### config.mk
export PLATFORM = asap7
export DESIGN_NAME = irq_arbiter
export DESIGN_NICKNAME = d
export VERILOG_FILES = /design/src/rtl/irq_pkg.sv /design/src/rtl/irq_edge_detect.sv /design/src/rtl/irq_arbiter.sv
export SDC_FILE = /design/constraint.sdc
export NUM_CORES = 1
export LEC_CHECK = 0
export BUFFER_PORTS_ARGS = -buffer_cell BUFx4_ASAP7_75t_R
export CORE_ASPECT_RATIO = 2
export CORE_UTILIZATION = 25
export CORNER = BC
export DETAILED_ROUTE_END_ITERATION = 10
export PLACE_DENSITY_LB_ADDON = 0.12
export SLEW_MARGIN = 10
export SYNTH_ARGS = -nofsm -noshare
export SYNTH_HDL_FRONTEND = slang
export SYNTH_SLANG_ARGS = --single-unit
### constraint.sdc
# times in ps, capacitances in fF
create_clock -name clk_i -period 310 [get_ports clk_i]
set_input_delay 15.5 -clock clk_i [delete_from_list [all_inputs] [get_ports clk_i]]
set_output_delay 15.5 -clock clk_i [all_outputs]
set_load 0.5 [all_outputs]
### src/rtl/irq_pkg.sv
// ============================================================================
// Module   : irq_pkg
// Brief    : Shared types and constants for the interrupt arbiter front end.
// Revision : 1.0
// ============================================================================
`default_nettype none

package irq_pkg;

  localparam int          N_SRC_DEF      = 16;
  localparam logic [31:0] IRQ_CAUSE_BASE = 32'h1000_0010;

  typedef enum logic [1:0] {
    IDLE    = 2'd0,
    REQ     = 2'd1,
    SERVICE = 2'd2
  } irq_state_e;

endpackage

`default_nettype wire

### src/rtl/irq_edge_detect.sv
// ============================================================================
// Module   : irq_edge_detect
// Brief    : Vectored rising-edge detector; IRQ_SYNC_EN adds a 2-flop sync.
// Revision : 1.0
// ============================================================================
`default_nettype none

module irq_edge_detect #(
  parameter int N = 16
) (
  input  logic         clk_i,
  input  logic         rst_ni,
  input  logic [N-1:0] src_i,
  output logic [N-1:0] edge_o
);

  logic [N-1:0] w_s;
  logic [N-1:0] r_s_q;

`ifdef IRQ_SYNC_EN
  logic [N-1:0] r_sync1;
  logic [N-1:0] r_sync2;

  always_ff @(posedge clk_i or negedge rst_ni) begin
    if (!rst_ni) begin
      r_sync1 <= '0;
      r_sync2 <= '0;
    end else begin
      r_sync1 <= src_i;
      r_sync2 <= r_sync1;
    end
  end

  assign w_s = r_sync2;
`else
  assign w_s = src_i;
`endif

  always_ff @(posedge clk_i or negedge rst_ni) begin
    if (!rst_ni) r_s_q <= '0;
    else         r_s_q <= w_s;
  end

  assign edge_o = w_s & ~r_s_q;

endmodule

`default_nettype wire

### src/rtl/irq_arbiter.sv
// ============================================================================
// Module   : irq_arbiter
// Brief    : Pending/mask registers, fixed-priority pick and take/return FSM.
// Revision : 1.0  (IRQ_SYNC_EN selects the input synchronizer)
// ============================================================================
`default_nettype none

module irq_arbiter
  import irq_pkg::*;
#(
  parameter  int N_SRC = N_SRC_DEF,
  localparam int ID_W  = $clog2(N_SRC)
) (
  input  logic             clk_i,
  input  logic             rst_ni,
  input  logic [N_SRC-1:0] src_i,
  input  logic             mask_we_i,
  input  logic [N_SRC-1:0] mask_wdata_i,
  input  logic             irq_taken_i,
  input  logic             irq_ret_i,
  output logic             irq_req_o,
  output logic [ID_W-1:0]  irq_id_o,
  output logic [N_SRC-1:0] mask_o,
  output logic [N_SRC-1:0] pending_o,
  output logic             irq_lost_o
);

  irq_state_e       r_state, w_next;
  logic [ID_W-1:0]  r_id, w_win;
  logic [N_SRC-1:0] r_pending, r_mask;
  logic [N_SRC-1:0] w_edge, w_cand, w_clr;
  logic             w_load, r_lost;

  irq_edge_detect #(.N(N_SRC)) u_edge (
    .clk_i  (clk_i),
    .rst_ni (rst_ni),
    .src_i  (src_i),
    .edge_o (w_edge)
  );

  // Descending scan so the lowest set index is the final assignment.
  always_comb begin
    w_cand = r_pending & r_mask;
    w_win  = '0;
    for (int i = N_SRC - 1; i >= 0; i--) begin
      if (w_cand[i]) w_win = ID_W'(i);
    end
  end

  always_comb begin
    w_clr = '0;
    if (r_state == REQ && irq_taken_i) w_clr[r_id] = 1'b1;
  end

  always_comb begin
    w_next = r_state;
    w_load = 1'b0;
    unique case (r_state)
      IDLE: begin
        if (|w_cand) begin
          w_next = REQ;
          w_load = 1'b1;
        end
      end
      REQ:     if (irq_taken_i) w_next = SERVICE;
      SERVICE: if (irq_ret_i)   w_next = IDLE;
      default: w_next = IDLE;
    endcase
  end

  always_ff @(posedge clk_i or negedge rst_ni) begin
    if (!rst_ni) begin
      r_state   <= IDLE;
      r_id      <= '0;
      r_pending <= '0;
      r_mask    <= '0;
      r_lost    <= 1'b0;
    end else begin
      r_state   <= w_next;
      if (w_load) r_id <= w_win;
      // A new edge outranks the take-clear on the same source.
      r_pending <= (r_pending & ~w_clr) | w_edge;
      if (mask_we_i) r_mask <= mask_wdata_i;
      r_lost    <= |(w_edge & r_pending & ~w_clr);
    end
  end

  assign irq_req_o  = (r_state == REQ);
  assign irq_id_o   = r_id;
  assign mask_o     = r_mask;
  assign pending_o  = r_pending;
  assign irq_lost_o = r_lost;

endmodule

`default_nettype wire

==> results of run 1 <==
placed cells by master, fill, tap and decap left out, drive strengths merged, types with 3 or more instances in the layout:
master       n
AND2         9
AND4         4
AND5         5
AO21        28
AO32         4
AOI21       12
AOI22        3
BUF        163
DFFASRHQN   55
INV         46
NAND2       19
NOR2        19
OA21        10
OA22         6
OAI21        6
OR2          9
OR4          3
TIEHI       55
layer usage:
| metal | vias up | GRT usage (%) | part of all wire (%) |
|---|---|---|---|
| M5 | 0 | 2.148 | 4.6 |
| M1 | 1230 | - | - |
| M4 | 46 | 1.480 | 5.2 |
| M7 | - | 0 | 0 |
| M3 | 119 | 14.28 | 56 |
| M6 | 0 | 0 | 0 |
| M2 | 1740 | 11.26 | 34 |
synth_stat cells (all sizes together):
cell	count
OA211	2
OR3	2
AO21	28
NOR2	19
DFFASRHQN	55
AND2	9
AOI21	12
AO33	1
OR5	1
OA21	10
AND5	5
OAI22	2
INV	45
BUF	4
AO32	4
NAND3	2
OR2	9
OAI21	6
AOI22	3
AND4	4
NAND2	19
AND3	2
OR4	3
AO22	1
AO221	1
TIEHI	1
OA22	6
area by class of cell:
cell class                      count  share of cell area [%]
Inverter                           45                   3.497
Sequential cell                    55                   35.21
Clock inverter                      1                  0.1231
Tie cell                           55                   4.063
Tap cell                          130                   6.402
Multi-Input combinational cell    151                   26.72
Clock buffer                        6                  0.9850
Timing Repair Buffer              157                   23.00
worst min path at each step:
stage,endpoint,cells after the start,startpoint
floorplan,irq_id_o[0]$_DFFE_PN0P_,0,rst_ni
global placement,u_edge.r_s_q[4]$_DFF_PN0_,1,src_i[4]
detailed placement,u_edge.r_s_q[13]$_DFF_PN0_,1,src_i[13]
CTS,mask_o[15]$_DFFE_PN0P_,5,mask_wdata_i[15]
global route,mask_o[15]$_DFFE_PN0P_,5,mask_wdata_i[15]
finish,mask_o[0]$_DFFE_PN0P_,5,mask_wdata_i[0]
registers in the layout (all words and copies together), names as in the netlist:
register and flops:
mask_o 16, irq_lost_o 1, irq_id_o 4, u_edge.r_s_q 16, r_state 2, pending_o 16
report_power, final:
group          switching [mW]  total, mW  internal (mW)
logic                   0.166      0.363          0.198
clock network          0.0836      0.129         0.0451
registers              0.0681      0.357          0.289
stage by stage:
step / total power [mW] / setup slack [ps] / util, % / hold slack [ps] / instances
after global routing: 0.8853 / 95.90 / 38.33 / 4.156 / 600
final: 0.8494 / 98.87 / 38.33 / 5.822 / 600
after floorplan: 0.5775 / 112.2 / - / -1.404 / 310
after global placement: 0.7063 / 106.7 / 34.03 / 22.44 / 511
after CTS: 0.8605 / 100.1 / 38.33 / 3.994 / 600
after detailed placement: 0.7080 / 103.9 / 34.03 / 22.45 / 511
kinds of logic after synthesis:
family | Yosys count | synth area share [%]
AOI/OAI and AO/OA | 76 | 21.23
and+or+nand+nor | 75 | 19.25
DFF | 55 | 53.36
buffers and inverters | 49 | 6.045
other | 1 | 0.1119
worst min-delay path, delay by kind of cell:
kind,cells,cell delay (ps)
AO/OA/AOI/OAI,1,11
buffers and inverters,3,33
AND/OR/NAND/NOR,1,5
==> flow_summary.toml, run 1 <==
[cts]
insertion_delay_ps = 45
cts_resized = 0
path_clk_slew_ps = 23
cts_root_buf = "BUFx4"
cts_sinks = 55
cts_setup_buffers = 0
tritoncts = "done"
cts_buffers = 5
htreeDepth = 2
holdBufCountCts = 82
cts_buffer_depth = 2

[routing]
routed-wl-m4_um = 54
drt_first_pass_iters = 2
route.vias.total = 3135
detail-route-antenna-nets = 0
avgViaCountPerCell = 5.225
route.detailed.drc = 0
wl_m2_um = 352
dr_wl_m3_um = 582
drtIter0Drc = 56
wl_mm = 1.038
wl_per_cell_um = 1.730

[setup_path]
worstSetupEndpoint = "irq_lost_o$_DFF_PN0_"
path_delay_family = "simple AND/OR/NAND/NOR gates"
cp.depth = 6
critPathRequiredTime_ps = 351
path_buf_inv = 1
r2r-end = "irq_lost_o$_DFF_PN0_"
critPathLaunch = "r_state[0]$_DFFE_PN0P_"
reg2reg_from = "r_state[0]$_DFFE_PN0P_"
crit_arrival_ps = 252
r2r_cells = 6
start_kind = "register"
worst_setup_path_end_kind = "register"
crit_chain = "INVx4, AND5x2, AOI21x1, AO33x2, OR4x1, OR3x2"
critPathSlowestCell = "DFFASRHQNx1"
worst-setup-path-type = "register to register"
cpPeakStageDelay_ps = 61
cp_max_fo = 6
r2r_setup_slack_ps = 99

[cells_and_area]
nets = 507
n_fill_cell = 833
layout-drive-gt1-share_pct = 44.26
final-seq-area_sq_um = 20.85
multi_input_area_sq_um = 15.82
synthToLayoutAreaGrowth_pct = 51.53
final_cell_area_sq_um = 59.21
n_antenna_cell = 0

[sta]
slew_violations = 0
fin_setup_tns_ps = 0
setup_viol = 0
finalCritPeriodShare_pct = 68.11
min_period_ps = 211.1
rsz0062_at_grt = "false"
skew_ps = 4.041
hold_violations = 0
timing.fmax_mhz = 4736
slew_headroom_pct = 64.73
worst_pin_slew_ps = 112.9

[grt]
grt.overflow.total = 0
grt_pass1_vias = 3083
grt_use_total_pct = 6.073
grt_pass1_wl_mm = 1.595
grt_max_degree = 52

[die]
dieWidth_um = 10.84
die_area_sq_um = 213.3
num_rows = 65
initial_core_util_pct = 25.29
boundaryPins = 75
die_h_um = 19.68
fp.coreArea_sq_um = 154.5

[place]
hpwlAfterDp_um = 813
detailed_place.area_sq_um = 52.58
portBuffers = 74
place_congestion = 0.5781

[pwr]
peakVddDrop_uv = 2780
cellPowerDensity_nw_per_um2 = 14350
leakage_nw = 30.54

[min_path]
hp-class = "primary input to register"

[logic_synthesis]
ys_ff_latch = 55
yosysSeqAreaShare_pct = 53.36
yosysWarnings = 1
avgSynthCellArea_sq_um = 0.1526
syn_area_sq_um = 39.07
yosysTopAreaCellShare_pct = 53.36
synth_area_leaders = "DFFASRHQNx1 (53%), AO21x1 (6.3%), INVx1 (4.7%)"
yosysTopAreaCell = "DFFASRHQNx1"
synth_cell_types = 31
netlist_instances = 256

[flow_run]
maxCapViolCount = 0

[status]
outcome = "completed"
No activity file was read; power rests on OpenSTA's default activity.
==> inputs of run 2 (changes only) <==
- clock period: 310 -> 176 ps (I/O delays scaled with it)
==> flow_summary.toml, run 2 (synthesis results as in run 1) <==
[grt]
grt.overflow.total = 0
grt_pass1_vias = 3523
grt_max_degree = 40
grt_pass1_wl_mm = 1.789
grt_use_total_pct = 6.889

[sta]
slew_violations = 0
fin_setup_tns_ps = -19.53
skew_ps = 4.065
setup_ws_ps = -19.53
setup_viol = 1
hold_violations = 3
whs_ps = -1.194
finalCritPeriodShare_pct = 111.1
slew_headroom_pct = 58.70
min_period_ps = 195.5
rsz0062_at_grt = "true"
timing.fmax_mhz = 5114
worst_pin_slew_ps = 132.2

[place]
pre_cts_ws_ps = -19.90
dp.cells = 563
place_congestion = 0.6051
hpwlAfterDp_um = 940.7
portBuffers = 74

[cells_and_area]
final_cell_mix = "BUFx2 (91), BUFx4 (79), DFFASRHQNx1 (55), TIEHIx1 (55), BUFx3 (54)"
fin_util_pct = 42.33
n_fill_cell = 849
nets = 572
layout-drive-gt1-share_pct = 51.40
stdcell_count = 665
layout_commonest_cell = "BUFx2"
n_antenna_cell = 0
synthToLayoutAreaGrowth_pct = 67.35

[setup_path]
worst_setup_path_end_kind = "register"
crit_arrival_ps = 237
path_buf_inv = 1
start_kind = "register"
crit_chain = "BUFx3, AND5x2, AOI21x1, AO32x1, OR5x1, OR3x2"
r2r_setup_slack_ps = -20
cp_max_fo = 4
cpPeakStageDelay_ps = 48
critPathRequiredTime_ps = 218
worst-setup-path-type = "register to register"
path_delay_family = "simple AND/OR/NAND/NOR gates"
critPathSlowestCell = "DFFASRHQNx1"

[cts]
htreeDepth = 2
cts_root_buf = "BUFx4"
path_clk_slew_ps = 25
cts_buffers = 5
cts_sinks = 55
cts_buffer_depth = 2
insertion_delay_ps = 46
tritoncts = "done"

[routing]
dr_wl_m3_um = 734
routed-wl-m4_um = 53
wl_per_cell_um = 1.785
avgViaCountPerCell = 5.356
detail-route-antenna-nets = 0
drtIter0Drc = 42
wl_m2_um = 339
route.detailed.drc = 0
drt_first_pass_iters = 4
wl_mm = 1.187
route.vias.total = 3562

[die]
num_rows = 65
fp.coreArea_sq_um = 154.5
boundaryPins = 75
dieWidth_um = 10.84
initial_core_util_pct = 25.29
die_area_sq_um = 213.3
die_h_um = 19.68

[min_path]
hp-class = "primary input to register"

[pwr]
peakVddDrop_uv = 6741
leakage_nw = 36.15
cellPowerDensity_nw_per_um2 = 27170

[status]
violations = "negative hold slack, negative setup slack"
outcome = "finished with violations"

[flow_run]
maxCapViolCount = 0
==> run 2: final cells by class <==
| class | count | area (sq um) | area share, % |
|---|---|---|---|
| Sequential cell | 55 | 20.85 | 31.88 |
| Multi-Input combinational cell | 151 | 16.01 | 24.48 |
| Tap cell | 130 | 3.791 | 5.797 |
| Clock buffer | 7 | 0.9185 | 1.405 |
| Tie cell | 55 | 2.406 | 3.679 |
| Timing Repair Buffer | 222 | 19.35 | 29.59 |
| Inverter | 45 | 2.070 | 3.166 |
==> run 2: tightest hold or removal path: stages <==
cell     delay [ps]
BUFx4            29
NAND2x1           8
OA21x2           11
==> run 2: final timing paths <==
path                                                 to                 startpoint  cells after the start
worst max-delay path               irq_lost_o$_DFF_PN0_    irq_id_o[2]$_DFFE_PN0P_                      6
worst min-delay path              mask_o[0]$_DFFE_PN0P_                  mask_we_i                      3
worst max register to register     irq_lost_o$_DFF_PN0_    irq_id_o[2]$_DFFE_PN0P_                      6
worst min register to register   pending_o[1]$_DFF_PN0_  u_edge.r_s_q[1]$_DFF_PN0_                      1
max in group asynchronous       irq_id_o[0]$_DFFE_PN0P_                     rst_ni                      5
min in group asynchronous        mask_o[13]$_DFFE_PN0P_                     rst_ni                      4
==> run 2: power by group <==
group | total, mW | internal [mW] | switching (mW) | leakage, nW
clock | 0.285 | 0.133 | 0.152 | 0.761
sequential | 0.574 | 0.509 | 0.0649 | 6.69
combinational | 0.918 | 0.514 | 0.403 | 28.7
total | 1.78 | 1.16 | 0.620 | 36.2
==> run 2: metrics by stage <==
stage	hold WS [ps]	total power [mW]	area (sq um)
after floorplan	-8.104	1.020	41.63
after global placement	15.73	1.434	57.47
after detailed placement	15.70	1.435	57.47
after CTS	0.05621	1.782	65.09
after global routing	0.1308	1.835	65.39
final	-1.194	1.777	65.39
==> run 2: repair_timing <==
item / 4_1_cts / 5_1_grt
setup endpoints to repair: 2 / 3
gates cloned: 0 / 0
endpoints found under the hold margin: 104 / 3
pin swaps: 12 / 9
setup buffers: 3 / 1
hold buffers: 88 / 3
gates resized for setup: 1 / 0
==> run 2: metal layers <==
metal	up-vias	part of all wire, %	global-route usage, %
M3	158	62	18.06
M4	58	4.5	1.461
M1	1360	-	-
M5	0	5.1	2.528
M2	1986	29	10.63
M6	0	0	0
M7	-	0	0
